<file path="config.mk">
export PLATFORM = ihp-sg13g2
export DESIGN_NAME = idex_pipe_buf
export DESIGN_NICKNAME = d
export VERILOG_FILES = /design/src/rtl/idex_pipe_buf.sv
export SDC_FILE = /design/constraint.sdc
export NUM_CORES = 1
export LEC_CHECK = 0
export BUFFER_PORTS_ARGS = -buffer_cell sg13g2_buf_2
export CAP_MARGIN = 10
export CORE_ASPECT_RATIO = 1.4
export CORE_MARGIN = 20
export CORE_UTILIZATION = 45
export CTS_CLUSTER_SIZE = 6
export DETAILED_ROUTE_END_ITERATION = 6
export PLACE_DENSITY = 0.7
export SETUP_SLACK_MARGIN = 0.2
export SYNTH_ARGS = -nofsm -noshare
export SYNTH_HDL_FRONTEND = slang
export SYNTH_SLANG_ARGS = --single-unit
</file>
<file path="constraint.sdc">
create_clock -name i_clk -period 3 [get_ports i_clk]
set_clock_uncertainty 0.05 [all_clocks]
set_input_delay 0 -clock i_clk [delete_from_list [all_inputs] [get_ports i_clk]]
set_output_delay 0 -clock i_clk [all_outputs]
set_load 0.1 [all_outputs]
</file>
<file path="src/rtl/idex_pipe_buf.sv">
// idex_pipe_buf: ID/EX stage register with valid/ready handshake, optional skid entry, bubble kill, flush and saturating stall counter
module idex_pipe_buf #(
  parameter int CTRL_W = 13,
  parameter int DATA_W = 148,
  parameter logic [CTRL_W-1:0] KILL_MASK = CTRL_W'('h0060),
  parameter int SKID = 1,
  parameter int CNT_W = 16
) (
  input  logic              i_clk,
  input  logic              i_rst_n,
  input  logic              i_in_valid,
  output logic              o_in_ready,
  input  logic [CTRL_W-1:0] i_in_ctrl,
  input  logic [DATA_W-1:0] i_in_data,
  input  logic              i_in_nop,
  input  logic              i_flush,
  output logic              o_out_valid,
  input  logic              i_out_ready,
  output logic [CTRL_W-1:0] o_out_ctrl,
  output logic [DATA_W-1:0] o_out_data,
  output logic [CNT_W-1:0]  o_stall_cnt
);
  typedef enum logic [1:0] {EMPTY, ONE, TWO} state_t;
  state_t            r_state;
  logic [CTRL_W-1:0] r_main_ctrl, r_skid_ctrl, w_in_ctrl;
  logic [DATA_W-1:0] r_main_data, r_skid_data;
  logic              w_acc, w_del, w_stall;
  always_comb begin
    o_in_ready  = (SKID != 0) ? (r_state != TWO) : (r_state == EMPTY || i_out_ready);
    o_out_valid = r_state != EMPTY;
    o_out_ctrl  = o_out_valid ? r_main_ctrl : '0;
    o_out_data  = r_main_data;
    w_acc       = i_in_valid && o_in_ready;
    w_del       = o_out_valid && i_out_ready;
    w_stall     = o_out_valid && !i_out_ready;
    w_in_ctrl   = i_in_nop ? (i_in_ctrl & ~KILL_MASK) : i_in_ctrl;
  end
  always_ff @(posedge i_clk) begin
    if (!i_rst_n) begin
      r_state     <= EMPTY;
      r_main_ctrl <= '0;
      r_main_data <= '0;
      r_skid_ctrl <= '0;
      r_skid_data <= '0;
      o_stall_cnt <= '0;
    end else begin
      o_stall_cnt <= o_stall_cnt + CNT_W'(w_stall && !(&o_stall_cnt));
      if (i_flush) begin
        r_state     <= EMPTY;
        r_main_ctrl <= '0;
        r_skid_ctrl <= '0;
      end else if (r_state == EMPTY) begin
        if (w_acc) begin
          r_state     <= ONE;
          r_main_ctrl <= w_in_ctrl;
          r_main_data <= i_in_data;
        end
      end else if (r_state == ONE) begin
        if (w_acc && w_del) begin
          r_main_ctrl <= w_in_ctrl;
          r_main_data <= i_in_data;
        end else if (w_acc) begin
          r_state     <= TWO;
          r_skid_ctrl <= w_in_ctrl;
          r_skid_data <= i_in_data;
        end else if (w_del) begin
          r_state <= EMPTY;
        end
      end else if (w_del) begin
        r_state     <= ONE;
        r_main_ctrl <= r_skid_ctrl;
        r_main_data <= r_skid_data;
      end
    end
  end
endmodule

</file>
# Word-level counts from Yosys, hierarchy flattened
# Cells that the tools add are included.
classes:
  addsub: 1
  n_eq_ne: 6
  muxes: 19
  bitwise_logic: 4
  n_reduce_logical: 17
ops:
  columns: ["cell", "count"]
  rows:
  - ["$mux 148", 5]
  - ["$mux 13", 6]
  - ["$add 16x1->16", 1]
  - ["$reduce_and 16->1", 1]
  - ["$mux 2", 7]
  - ["$reduce_and 4->1", 3]
  - ["$mux 7", 1]
  - ["$logic_and 1x1->1", 5]
  - ["$reduce_and 5->1", 1]
  - ["$ne 2x2->1 const B", 2]
  - ["$ne 4x3->1 const B", 1]
  - ["$not 1->1", 4]
  - ["$ne 3x2->1 const B", 1]
  - ["$ne 3x3->1 const B", 1]
  - ["$reduce_and 3->1", 1]
  - ["$reduce_bool 3->1", 1]
  - ["$eq 2x1->1 const B", 1]
  - ["$logic_not 1->1", 2]
  - ["$logic_not 2->1", 1]
  - ["$reduce_bool 2->1", 1]
  - ["$reduce_or 2->1", 1]
totals:
  regBits: 340
  input_bits: 167
  output_inout_bits: 179
  wordCells: 53

# Longest topological paths before layout
# Gate-level depths: netlist of the first run.
depth:
  depth_word: 7
  depth_mapped: 9

# Least setup slack after synthesis of the first run
# No wires, ideal clock.
synth_timing:
  kind: "register to register"
  startpoint: "register o_stall_cnt[2]"
  endpoint: "register o_stall_cnt[14]"
  arrival_ns: 1.376
  required_time_ns: 2.828
  setup_slack_ns: 1.452
  path_stages_with_launch: 8
  n_path_buf: 3
  period_less_slack_ns: 1.548
  path_cell_list: "dfrbpq_1 -> and4_1 -> buf_2 -> nand3_1 -> buf_2 -> buf_4 -> nor4_1 -> mux2_1"
synth_via:
  elab_chain_cells: 4
synth_lines:
  columns: ["item", "line_no", "text"]
  rows:
  - ["start: declaration", "21", "output logic [CNT_W-1:0] o_stall_cnt"]
  - ["start signal: assignment", "47", "o_stall_cnt <= o_stall_cnt + CNT_W'(w_stall && !(&o_stall_cnt));"]
  - ["$reduce_and 16->1", "47", null]
  - ["$logic_not 1->1", "47", null]
  - ["$logic_and 1x1->1", "47", null]
  - ["$add 16x1->16 (*)", "47", null]
# Mark *: on every way between the ends. The rest lies on a longest branch, timed or not.
# A chain may end at the register's enable or synchronous reset.

# Worst setup path after layout of the first run
layout_timing:
  startpoint: "register r_state[1]"
  endpoint: "register r_main_data[29], in the netlist o_out_data[29]"
layout_via:
  elab_chain_cells: 5
layout_lines:
  columns: ["item", "line_no", "text"]
  rows:
  - ["start: declaration", "24", "state_t r_state;"]
  - ["start signal: assignment", "40", "r_state <= EMPTY;"]
  - ["start signal: assignment", "49", "r_state <= EMPTY;"]
  - ["start signal: assignment", "54", "r_state <= ONE;"]
  - ["$ne 2x2->1 or $reduce_bool 2->1 (tied branches)", "29, 30", null]
  - ["$logic_and 1x1->1, on equally long branches", "33, 34", null]
  - ["$logic_and 1x1->1", "59", "if (w_acc && w_del) begin"]
  - ["$ne 3x2->1 (no source line)", null, null]
  - ["$reduce_and 4->1 (no source line)", null, null]
  - ["end signal: assignment", "56", "r_main_data <= i_in_data;"]
  - ["end signal: assignment", "61", "r_main_data <= i_in_data;"]
  - ["end signal: assignment", "72", "r_main_data <= r_skid_data;"]
  - ["end: declaration", "26", "logic [DATA_W-1:0] r_main_data, r_skid_data;"]
# Parallel ways exist; a longest one is shown, timed or not.

==> qor.yml, run 1 <==
outcome:
  status: "finished with violations"
  violations: "max-fanout violations"
placement:
  gp_congestion: 0.558
  dp_hpwl_um: 52200
  dp.cells: 2633
  portBuffers: 345
routing:
  metal4_length_um: 2110
  dr_wl_metal3_um: 30100
  vias: 15200
  dr.pass1.iters: 5
  drt.antenna.violating_nets: 0
  metal2Wirelength_um: 37300
  detail_route.wl_per_cell_um: 24.1
  routed_wl_um: 69500
  drtIter0Drc: 639
  drc: 0
  post_drt_via_cell_ratio: 5.25
grt:
  track_usage_pct: 9.85
  grt_pass1_wl_um: 107000
  overflow: 0
  antenna_found_initial: 0
  grt_max_degree: 17
  grt_pass1_vias: 15600
hold_path:
  hp-class: "in -> reg"
  holdCritStartpoint: "i_in_data[10]"
  worstHoldPathCells: 4
  hold_end: "r_skid_data[10]$_SDFFE_PN0P_"
synth:
  yosys.area.top_type: "dfrbpq_1"
  yosys.area.top_type_share_pct: 54.1
  ys.flop_type: "dfrbpq_1"
  netlist-cell-type-count: 34
  synth_seq_cells: 340
  synth_area_leaders: "dfrbpq_1 54%, a21oi_1 9.5%, and2_1 9.3%"
  mappedNetlistArea_um2: 30800
  synth_cells: 1883
  yosysWarningCount: 1
  syn_area_per_cell_um2: 16.3
  ys_seq_area_share_pct: 54.1
critical_path:
  criticalPathCategory: "reg -> reg"
  critPathSlowestCell: "dfrbpq_1"
  crit_family: "buffers and inverters"
  path_depth: 9
  worstPathArrival_ns: 1.94
  required_ns: 3.12
  crit_path_end_kind: "register"
  critPathBufInv: 5
  path_cells: "buf_1 -> buf_1 -> buf_1 -> buf_1 -> buf_1 -> and2_1 -> a21oi_1 -> and2_1 -> nor3_1"
  start_kind: "register"
  worst_r2r_endpoint: "o_out_data[29]$_SDFFE_PN0P_"
  cp_max_fo: 8
  r2r-start: "r_state[1]$_SDFFE_PP0P_"
  cp_slowest_stage_delay_ns: 0.26
  r2r_cells: 9
  cp_common_cell: "buf_1"
  r2r_slack_ns: 1.18
power_and_ir_drop:
  p_clk_share_pct: 42.1
  p_switching_mw: 2.48
  p_seq_share_pct: 48.7
  power_frac_comb_pct: 9.2
  power_density_nw_per_um2: 308
  p_sw_share_pct: 18.9
  ir_drop_mv: 9.33
  p_leak_nw: 1870
  p_int_mw: 10.6
finish:
  antenna_cells: 0
  fill_cells: 3376
  layout.cells.non_filler: 2886
  drive_gt1_share_pct: 15.3
  area_delta_synth_final_pct: 38.2
  nets: 3047
timing:
  min_period_ns: 1.82
  max_freq_ghz: 0.549
  finalCritPeriodShare_pct: 60.7
  whs_ns: 0.198
  rsz0062_at_grt: "false"
  setup_violations: 0
  drv_slew: 0
  final_hold_viol_count: 0
  fin_tns_setup_ns: 0
  drv_fanout: 1
  tightestPinTransition_ns: 0.336
  slew_headroom_pct: 86.6
die:
  fp.dieH_um: 349
  rows: 81
  io_pins: 346
  die_area_um2: 91200
  start_util_pct: 45.5
  design.core.area_um2: 67600
  die_w_um: 261
  tapCellCount: 0
clocking:
  ctsHtreeMaxLevel: 4
  cts.path.max_buffers: 3
  clock-sinks: 340
  path_clk_slew_ns: 0.02
  post_cts_resized: 0
  cts_tree: "built"
  root_buffer: "buf_16"
  clk_latency_ns: 0.32
  cts_buffers: 74
flow_run:
  max-cap-violations: 0
==> worst reg2reg max path, stage delays in order (launching register included) <==
cell      delay (ns)
dfrbpq_1        0.26
buf_1           0.18
buf_1           0.23
buf_1           0.20
buf_1           0.19
buf_1           0.18
and2_1          0.13
a21oi_1         0.05
and2_1          0.11
nor3_1          0.10
==> worst max path at each step <==
stage / start / to / slack, ns
finish: r_state[1]$_SDFFE_PP0P_ / o_out_data[29]$_SDFFE_PN0P_ / 1.18
global route: r_state[1]$_SDFFE_PP0P_ / o_out_data[29]$_SDFFE_PN0P_ / 1.02
CTS: r_state[0]$_SDFFE_PP0P_ / r_skid_data[48]$_SDFFE_PN0P_ / 1.20
detailed placement: r_state[0]$_SDFFE_PP0P_ / r_skid_data[48]$_SDFFE_PN0P_ / 1.23
global placement: r_state[0]$_SDFFE_PP0P_ / r_skid_data[83]$_SDFFE_PN0P_ / 1.33
floorplan: o_stall_cnt[2]$_SDFF_PN0_ / o_stall_cnt[14]$_SDFF_PN0_ / 1.45
==> metal layers <==
layer | up-vias | part of all wire (%) | GRT usage [%]
Metal3 | 264 | 43 | 15.3
Metal2 | 6778 | 54 | 24.8
Metal1 | 8117 | - | -
Metal4 | 0 | 3.0 | 0.317
Metal5 | - | 0 | 0
==> power by group through the flow <==
stage,Combinational (mW),Clock [mW],Sequential [mW]
finish,1.21,5.51,6.39
floorplan,0.353,0,6.86
CTS,1.20,5.57,6.39
global placement,1.05,0,6.43
global route,1.29,5.76,6.40
detailed placement,1.05,0,6.43
==> state kept, by name (all words and copies together) (netlist names) <==
register,cells
o_out_data,148
r_skid_data,148
o_stall_cnt,16
r_main_ctrl,13
r_skid_ctrl,13
r_state,2
==> cell type report <==
cell class | count | area [µm²] | share of cell area (%)
Sequential cell | 340 | 16700 | 39.2
Timing Repair Buffer | 734 | 7540 | 17.7
Clock buffer | 81 | 3670 | 8.64
Tie cell | 340 | 2470 | 5.80
Multi-Input combinational cell | 1379 | 12100 | 28.5
Clock inverter | 1 | 7.26 | 0.0171
Inverter | 11 | 65.3 | 0.154
==> cells in the mapped netlist, types with 4 or more instances <==
master    instances
nor3_1          167
nand4_1           5
buf_1            71
or4_1             4
and2_1          314
nand2_1         181
buf_4             8
o21ai_1          10
nand2b_1        153
mux2_1           16
buf_8            41
buf_2            31
or2_1             4
a21oi_1         321
inv_1             8
nor2_1          183
dfrbpq_1        340
==> logic make-up after synthesis <==
logic type      after synthesis  synth area share, %
mux                          16                0.944
buf+inv                     163                 6.47
flops                       340                 54.1
compound gates              335                 9.93
other cells                   1               0.0236
simple gates               1028                 28.5
==> placed cells by master, fill, tap and decap left out <==
cell / synthesis / routed
buf_8: 41 / 2
a221oi_1: 1 / 1
nand3b_1: 1 / 1
a22oi_1: 1 / 1
or3_1: 2 / 2
nor4_2: 1 / 1
and4_1: 2 / 2
nand3_1: 3 / 3
or4_1: 4 / 4
nand2_1: 181 / 181
nor2_1: 183 / 183
dfrbpq_1: 340 / 340
and3_1: 1 / 1
buf_16: 1 / 81
nor4_1: 3 / 3
inv_2: 3 / 4
o21ai_1: 10 / 10
nand4_1: 5 / 5
nand2b_1: 153 / 153
buf_1: 71 / 213
a21oi_2: 1 / 1
or3_2: 1 / 1
nor3_2: 2 / 2
dlygate4sd3_1: 0 / 171
or2_1: 4 / 4
nor3_1: 167 / 167
and2_1: 314 / 314
a21o_1: 1 / 1
buf_2: 31 / 348
a21oi_1: 321 / 321
mux2_1: 16 / 16
inv_1: 8 / 8
tiehi: 1 / 340
nor2_2: 1 / 1
==> repair_timing <==
action,in CTS,in global routing
hold endpoints to repair,328,0
setup buffers,0,0
hold buffers,171,0
setup endpoints to repair,0,0
==> through the flow <==
| step | util (%) | power [mW] | area [µm²] | setup slack, ns |
|---|---|---|---|---|
| 2_1_floorplan | - | 7.21 | 33200 | 1.45 |
| 3_3_place_gp | 53.3 | 7.47 | 36000 | 1.33 |
| 3_5_place_dp | 53.3 | 7.48 | 36000 | 1.23 |
| 4_1_cts | 62.9 | 13.2 | 42500 | 1.20 |
| 5_1_grt | 62.9 | 13.4 | 42500 | 1.02 |
| 6_report | 62.9 | 13.1 | 42500 | 1.18 |
(Power assumes the default switching activity.)
==> run 2, diff against run 1 <==
--- a/config.mk
+++ b/config.mk
@@ -12,7 +12,7 @@
 export CORE_UTILIZATION = 45
 export CTS_CLUSTER_SIZE = 6
 export DETAILED_ROUTE_END_ITERATION = 6
-export PLACE_DENSITY = 0.7
+export PLACE_DENSITY = 0.73
 export SETUP_SLACK_MARGIN = 0.2
 export SYNTH_ARGS = -nofsm -noshare
 export SYNTH_HDL_FRONTEND = slang
==> constraint.sdc (replaced) <==
create_clock -name i_clk -period 1.55 [get_ports i_clk]
set_clock_uncertainty 0.05 [all_clocks]
set_input_delay 0 -clock i_clk [delete_from_list [all_inputs] [get_ports i_clk]]
set_output_delay 0 -clock i_clk [all_outputs]
set_load 0.1 [all_outputs]
==> run 2 against run 1 <==
Compared with the run above:
- the run still ends with max-fanout violations unresolved
- sequential share of layout area shrank 1.7 points
- clock-buffer cell count is 10 higher
- utilization is 2.9 points higher
==> qor.yml, run 2 (same netlist as run 1, synthesis figures left out) <==
outcome:
  status: "finished with violations"  # unchanged
  violations: "max-fanout violations"  # unchanged
placement:
  dp_hpwl_um: 53800  # was 52200 µm
  gp_congestion: 0.566  # was 0.558
  portBuffers: 345  # unchanged
grt:
  top_usage_layer: "Metal2"  # unchanged
  grt_pass1_vias: 15900  # was 15600
  grt.metal2_usage_pct: 26.8  # was 24.8%
  grtUsagemetal4_pct: 0.294  # was 0.317%
  overflow: 0  # unchanged
  antenna_found_initial: 0  # unchanged
  grt_max_degree: 17  # unchanged
  grt_pass1_wl_um: 111000  # was 107000 µm
  metal3_usage_pct: 15.4  # was 15.3%
  track_usage_pct: 10.3  # was 9.85%
die:
  start_util_pct: 45.5  # unchanged
  die_w_um: 261  # unchanged
  tapCellCount: 0  # unchanged
  die_area_um2: 91200  # unchanged
  rows: 81  # unchanged
  fp.dieH_um: 349  # unchanged
  io_pins: 346  # unchanged
  design.core.area_um2: 67600  # unchanged
routing:
  drc: 0  # unchanged
  drtIter0Drc: 774  # was 639
  drt.antenna.violating_nets: 0  # unchanged
  detail_route.wl_per_cell_um: 25.0  # was 24.1 µm
  post_drt_via_cell_ratio: 5.37  # was 5.25
  routed_wl_um: 73700  # was 69500 µm
  dr.pass1.iters: 5  # unchanged
  vias: 15800  # was 15200
clocking:
  clk_latency_ns: 0.31  # was 0.32 ns
  cts_tree: "built"  # unchanged
  clock-sinks: 340  # unchanged
  path_clk_slew_ns: 0.02  # about the same
  cts_buffers: 74  # unchanged
  cts.path.max_buffers: 3  # unchanged
  ctsHtreeMaxLevel: 4  # unchanged
  root_buffer: "buf_16"  # unchanged
finish:
  fill_cells: 3163  # was 3376
  layout_commonest_cell: "buf_2"  # unchanged
  seqCellArea_um2: 16700  # about the same
  mostFrequentLayoutCells: "386 x buf_2, 340 x tiehi, 325 x dfrbpq_1, 320 x a21oi_1, 305 x and2_1"  # was 348 x buf_2, 340 x dfrbpq_1, 340 x tiehi, 321 x a21oi_1, 314 x and2_1
  antenna_cells: 0  # unchanged
  nets: 3093  # was 3047
  area_delta_synth_final_pct: 44.6  # was 38.2%
  drive_gt1_share_pct: 20.2  # was 15.3%
  utilization_pct: 65.8  # was 62.9%
  multi_input_area_um2: 12300  # was 12100 µm²
timing:
  final_hold_viol_count: 0  # unchanged
  setup_violations: 0  # unchanged
  drv_fanout: 1  # unchanged
  slew_headroom_pct: 86.1  # was 86.6%
  min_period_ns: 1.34  # was 1.82 ns
  drv_slew: 0  # unchanged
  fin_tns_setup_ns: 0  # unchanged
  tightestPinTransition_ns: 0.348  # was 0.336 ns
  rsz0062_at_grt: "true"  # was false
  max_freq_ghz: 0.747  # was 0.549 GHz
  finalCritPeriodShare_pct: 86.4  # was 60.7%
power_and_ir_drop:
  finalPower_mw: 25.7  # was 13.1 mW
  power_density_nw_per_um2: 577  # was 308 nW/µm²
  p_leak_nw: 1830  # was 1870 nW
  ir_drop_mv: 9.13  # was 9.33 mV
critical_path:
  cp_max_fo: 6  # was 8
  criticalPathCategory: "reg -> reg"  # unchanged
  worstPathArrival_ns: 1.46  # was 1.94 ns
  start_kind: "register"  # unchanged
  required_ns: 1.67  # was 3.12 ns
  r2r_cells: 9  # unchanged
  crit_path_end_kind: "register"  # unchanged
hold_path:
  worstHoldPathCells: 4  # unchanged
  hp-class: "in -> reg"  # unchanged
flow_run:
  max-cap-violations: 0  # unchanged
==> run 2: per-layer routing <==
metal	vias up	routed length, µm
Metal4	0	2480
Metal5	-	0
Metal1	8243	-
Metal2	7181	40500
Metal3	363	30700
==> run 2: per-stage QoR <==
| step | setup slack, ns | cells | hold WS [ns] | area [µm²] |
|---|---|---|---|---|
| 2_1_floorplan | 0.186 | 2222 | 0.00872 | 33300 |
| 3_3_place_gp | 0.117 | 2667 | 0.117 | 37200 |
| 3_5_place_dp | 0.0221 | 2668 | 0.128 | 37200 |
| 4_1_cts | 0.201 | 2933 | 0.150 | 43800 |
| 5_1_grt | 0.140 | 2942 | 0.147 | 44500 |
| 6_report | 0.210 | 2942 | 0.191 | 44500 |
==> run 2: where the power goes <==
group / total (mW) / switching, mW / internal, mW
Clock: 10.8 / 3.17 / 7.64
Sequential: 12.4 / 0.110 / 12.3
Combinational: 2.49 / 1.63 / 0.862
==> run 2: worst paths after layout <==
| kind | start | end | slack, ns |
|---|---|---|---|
| worst max-delay path | r_state[1]$_SDFFE_PP0P_ | o_out_data[134]$_SDFFE_PN0P_ | 0.21 |
| worst min-delay path | i_in_data[6] | r_skid_data[6]$_SDFFE_PN0P_ | 0.19 |
| worst max register to register | r_state[1]$_SDFFE_PP0P_ | o_out_data[134]$_SDFFE_PN0P_ | 0.21 |
| worst min register to register | o_stall_cnt[1]$_SDFF_PN0_ | o_stall_cnt[1]$_SDFF_PN0_ | 0.24 |
==> run 2: layout make-up <==
cell class | instances | share of cell area (%)
clock buffers | 91 | 8.42
clock inverters | 1 | 0.0163
inverters | 11 | 0.155
multi-input cells | 1379 | 27.6
flip-flops and latches | 340 | 37.5
tie cells | 340 | 5.55
repair buffers | 780 | 20.8
==> run 2: worst max-delay path: stages, from the launching register on <==
cell and delay [ns]:
dfrbpq_2 0.21, nor2_2 0.08, inv_2 0.04, a221oi_1 0.13, buf_2 0.14, buf_16 0.10
buf_2 0.11, buf_2 0.11, nor2_1 0.07, nor3_2 0.13
==> run 2: repair_timing <==
action | 4_1_cts | 5_1_grt
hold endpoints to repair | 327 | 0
gates cloned | 0 | 0
setup buffers | 5 | 9
pin swaps | 5 | 11
resized for setup | 31 | 98
hold buffers | 168 | 0
endpoints found under the setup margin | 186 | 278
==> run 3, diff against run 2 <==
--- a/config.mk
+++ b/config.mk
@@ -5,14 +5,14 @@
 export SDC_FILE = /design/constraint.sdc
 export NUM_CORES = 1
 export LEC_CHECK = 0
-export BUFFER_PORTS_ARGS = -buffer_cell sg13g2_buf_2
 export CAP_MARGIN = 10
 export CORE_ASPECT_RATIO = 1.4
 export CORE_MARGIN = 20
 export CORE_UTILIZATION = 45
 export CTS_CLUSTER_SIZE = 6
 export DETAILED_ROUTE_END_ITERATION = 6
-export PLACE_DENSITY = 0.73
+export DONT_BUFFER_PORTS = 1
+export PLACE_DENSITY = 0.64
 export SETUP_SLACK_MARGIN = 0.2
 export SYNTH_ARGS = -nofsm -noshare
 export SYNTH_HDL_FRONTEND = slang
==> constraint.sdc (replaced) <==
create_clock -name i_clk -period 1.3 [get_ports i_clk]
set_clock_uncertainty 0.05 [all_clocks]
set_input_delay 0 -clock i_clk [delete_from_list [all_inputs] [get_ports i_clk]]
set_output_delay 0 -clock i_clk [all_outputs]
set_load 0.1 [all_outputs]
==> run 3 against run 2 <==
Compared with the run above:
- the run still ends with max-fanout violations unresolved
- clock power increased by 19%
- via count is 2.9% lower
- largest power group unchanged
- critical endpoint is now r_skid_data[38]$_SDFFE_PN0P_
- critical path depth down 1
- die area stayed put
- clock-buffer cell count fell by 3
- non-clock buffer count down 127
- worst hold slack lost 0.14 ns
- flip-flop and latch count did not move
==> qor.yml, run 3 (same netlist as run 1, synthesis figures left out) <==
outcome:
  status: "finished with violations"  # unchanged
  violations: "max-fanout violations"  # unchanged
grt:
  antenna_found_initial: 0  # unchanged
  grt_max_degree: 17  # unchanged
  grt_pass1_wl_um: 110000  # was 111000 µm
  overflow: 0  # unchanged
  grt_pass1_vias: 15700  # was 15900
  track_usage_pct: 10.1  # was 10.3%
routing:
  drtIter0Drc: 722  # was 774
  detail_route.wl_per_cell_um: 26.1  # was 25.0 µm
  vias: 15300  # was 15800
  drt.antenna.violating_nets: 0  # unchanged
  routed_wl_um: 73300  # was 73700 µm
  post_drt_via_cell_ratio: 5.45  # was 5.37
  drc: 0  # unchanged
  dr.pass1.iters: 5  # unchanged
critical_path:
  cp_slowest_stage_delay_ns: 0.19  # was 0.21 ns
  worstPathArrival_ns: 1.40  # was 1.46 ns
  critPathSlowestCell: "dfrbpq_2"  # unchanged
  crit_path_end_kind: "register"  # unchanged
  cp_max_fo: 8  # was 6
  required_ns: 1.44  # was 1.67 ns
  startpoint: "r_state[0]$_SDFFE_PP0P_"  # was r_state[1]$_SDFFE_PP0P_
  start_kind: "register"  # unchanged
  r2r-start: "r_state[0]$_SDFFE_PP0P_"  # was r_state[1]$_SDFFE_PP0P_
  path_cells: "nand3b_1 -> nor3_2 -> buf_8 -> buf_8 -> buf_16 -> buf_16 -> nand2b_1 -> a21oi_2"  # was nor2_2 -> inv_2 -> a221oi_1 -> buf_2 -> buf_16 -> buf_2 -> buf_2 -> nor2_1 -> nor3_2
  r2r_slack_ns: 0.04  # was 0.21 ns
  criticalPathCategory: "reg -> reg"  # unchanged
timing:
  setup_violations: 0  # unchanged
  max_freq_ghz: 0.793  # was 0.747 GHz
  slew_headroom_pct: 78.6  # was 86.1%
  tightestPinTransition_ns: 0.536  # was 0.348 ns
  drv_slew: 0  # unchanged
  fin_tns_setup_ns: 0  # unchanged
  worst_slack_ns: 0.0390  # was 0.210 ns
  final_hold_viol_count: 0  # unchanged
  finalCritPeriodShare_pct: 97.0  # was 86.4%
  drv_fanout: 1  # unchanged
  min_period_ns: 1.26  # was 1.34 ns
  rsz0062_at_grt: "true"  # unchanged
clocking:
  cts_tree: "built"  # unchanged
  clock-sinks: 340  # unchanged
  clk_latency_ns: 0.31  # about the same
  cts.path.max_buffers: 3  # unchanged
  path_clk_slew_ns: 0.02  # about the same
  root_buffer: "buf_16"  # unchanged
  cts_buffers: 74  # unchanged
  ctsHtreeMaxLevel: 4  # unchanged
power_and_ir_drop:
  p_leak_nw: 1800  # was 1830 nW
  ir_drop_mv: 9.06  # was 9.13 mV
  power_density_nw_per_um2: 665  # was 577 nW/µm²
die:
  tapCellCount: 0  # unchanged
  rows: 81  # unchanged
  io_pins: 346  # unchanged
  die_area_um2: 91200  # unchanged
  die_w_um: 261  # unchanged
  fp.dieH_um: 349  # unchanged
  design.core.area_um2: 67600  # unchanged
  start_util_pct: 45.5  # unchanged
finish:
  antenna_cells: 0  # unchanged
  nets: 2966  # was 3093
  fill_cells: 3037  # was 3163
  mostFrequentLayoutCells: "340 x tiehi, 324 x dfrbpq_1, 305 x and2_1, 294 x buf_1, 261 x a21oi_1"  # was 386 x buf_2, 340 x tiehi, 325 x dfrbpq_1, 320 x a21oi_1, 305 x and2_1
  drive_gt1_share_pct: 20.3  # was 20.2%
  layout_commonest_cell: "tiehi"  # was buf_2
  multi_input_area_um2: 13300  # was 12300 µm²
  area_delta_synth_final_pct: 49.4  # was 44.6%
  seqCellArea_um2: 16700  # about the same
placement:
  dp_hpwl_um: 53300  # was 53800 µm
  portBuffers: 0  # was 345
  dp_slack_ns: -0.0505  # was 0.0221 ns
  gp_congestion: 0.541  # was 0.566
hold_path:
  hp-class: "in -> reg"  # unchanged
  holdCritStartpoint: "i_rst_n"  # was i_in_data[6]
flow_run:
  max-cap-violations: 0  # unchanged
run 3: worst max-delay path: cells and delay by family (launching register included):
kind	cells	cell delay, ns
flops	1	0.19
buf+inv	4	0.39
simple gates	3	0.41
compound gates	1	0.09
run 3: layout make-up:
cell class              instances  area share (%)
tie cells                     340            5.37
flip-flops and latches        340            36.3
inverters                      11           0.142
clock inverters                 1          0.0158
repair buffers                653            21.1
multi-input cells            1379            28.9
clock buffers                  88            8.11
run 3: final timing paths:
path                                        to  cells past startpoint
hold reg to reg    o_out_data[20]$_SDFFE_PN0P_                      2
hold / removal      o_stall_cnt[10]$_SDFF_PN0_                      2
setup / recovery  r_skid_data[38]$_SDFFE_PN0P_                      8
setup reg to reg  r_skid_data[38]$_SDFFE_PN0P_                      8
run 3: repair_timing:
item	CTS	global route
gates cloned	0	0
endpoints found under the hold margin	333	4
pin swaps	33	59
endpoints found under the setup margin	337	353
setup buffers	17	9
hold buffers	166	2
resized for setup	106	217
run 3: layer usage:
layer	vias up	global-route usage (%)	routed length (µm)
Metal5	-	0	23
Metal4	4	0.151	1860
Metal3	253	15.3	30100
Metal2	7107	26.3	41300
Metal1	7970	-	-
run 3: power breakdown:
| part | switching (mW) | total (mW) | internal (mW) |
|---|---|---|---|
| clock network | 3.79 | 12.9 | 9.09 |
| registers | 0.141 | 14.8 | 14.6 |
| logic | 1.95 | 2.92 | 0.976 |
| total | 5.88 | 30.6 | 24.7 |
run 3: stage by stage:
stage / util, % / total power, mW / instance area (µm²) / instances / hold slack (ns)
floorplan: - / 16.8 / 34200 / 2222 / 0.00872
global placement: 54.2 / 17.2 / 36600 / 2524 / 0.0274
detailed placement: 54.2 / 17.2 / 36700 / 2528 / 0.0294
CTS: 65.2 / 30.5 / 44100 / 2800 / -0.283
global route: 68.0 / 31.3 / 45900 / 2812 / 0.0379
finish: 68.0 / 30.6 / 45900 / 2812 / 0.0550
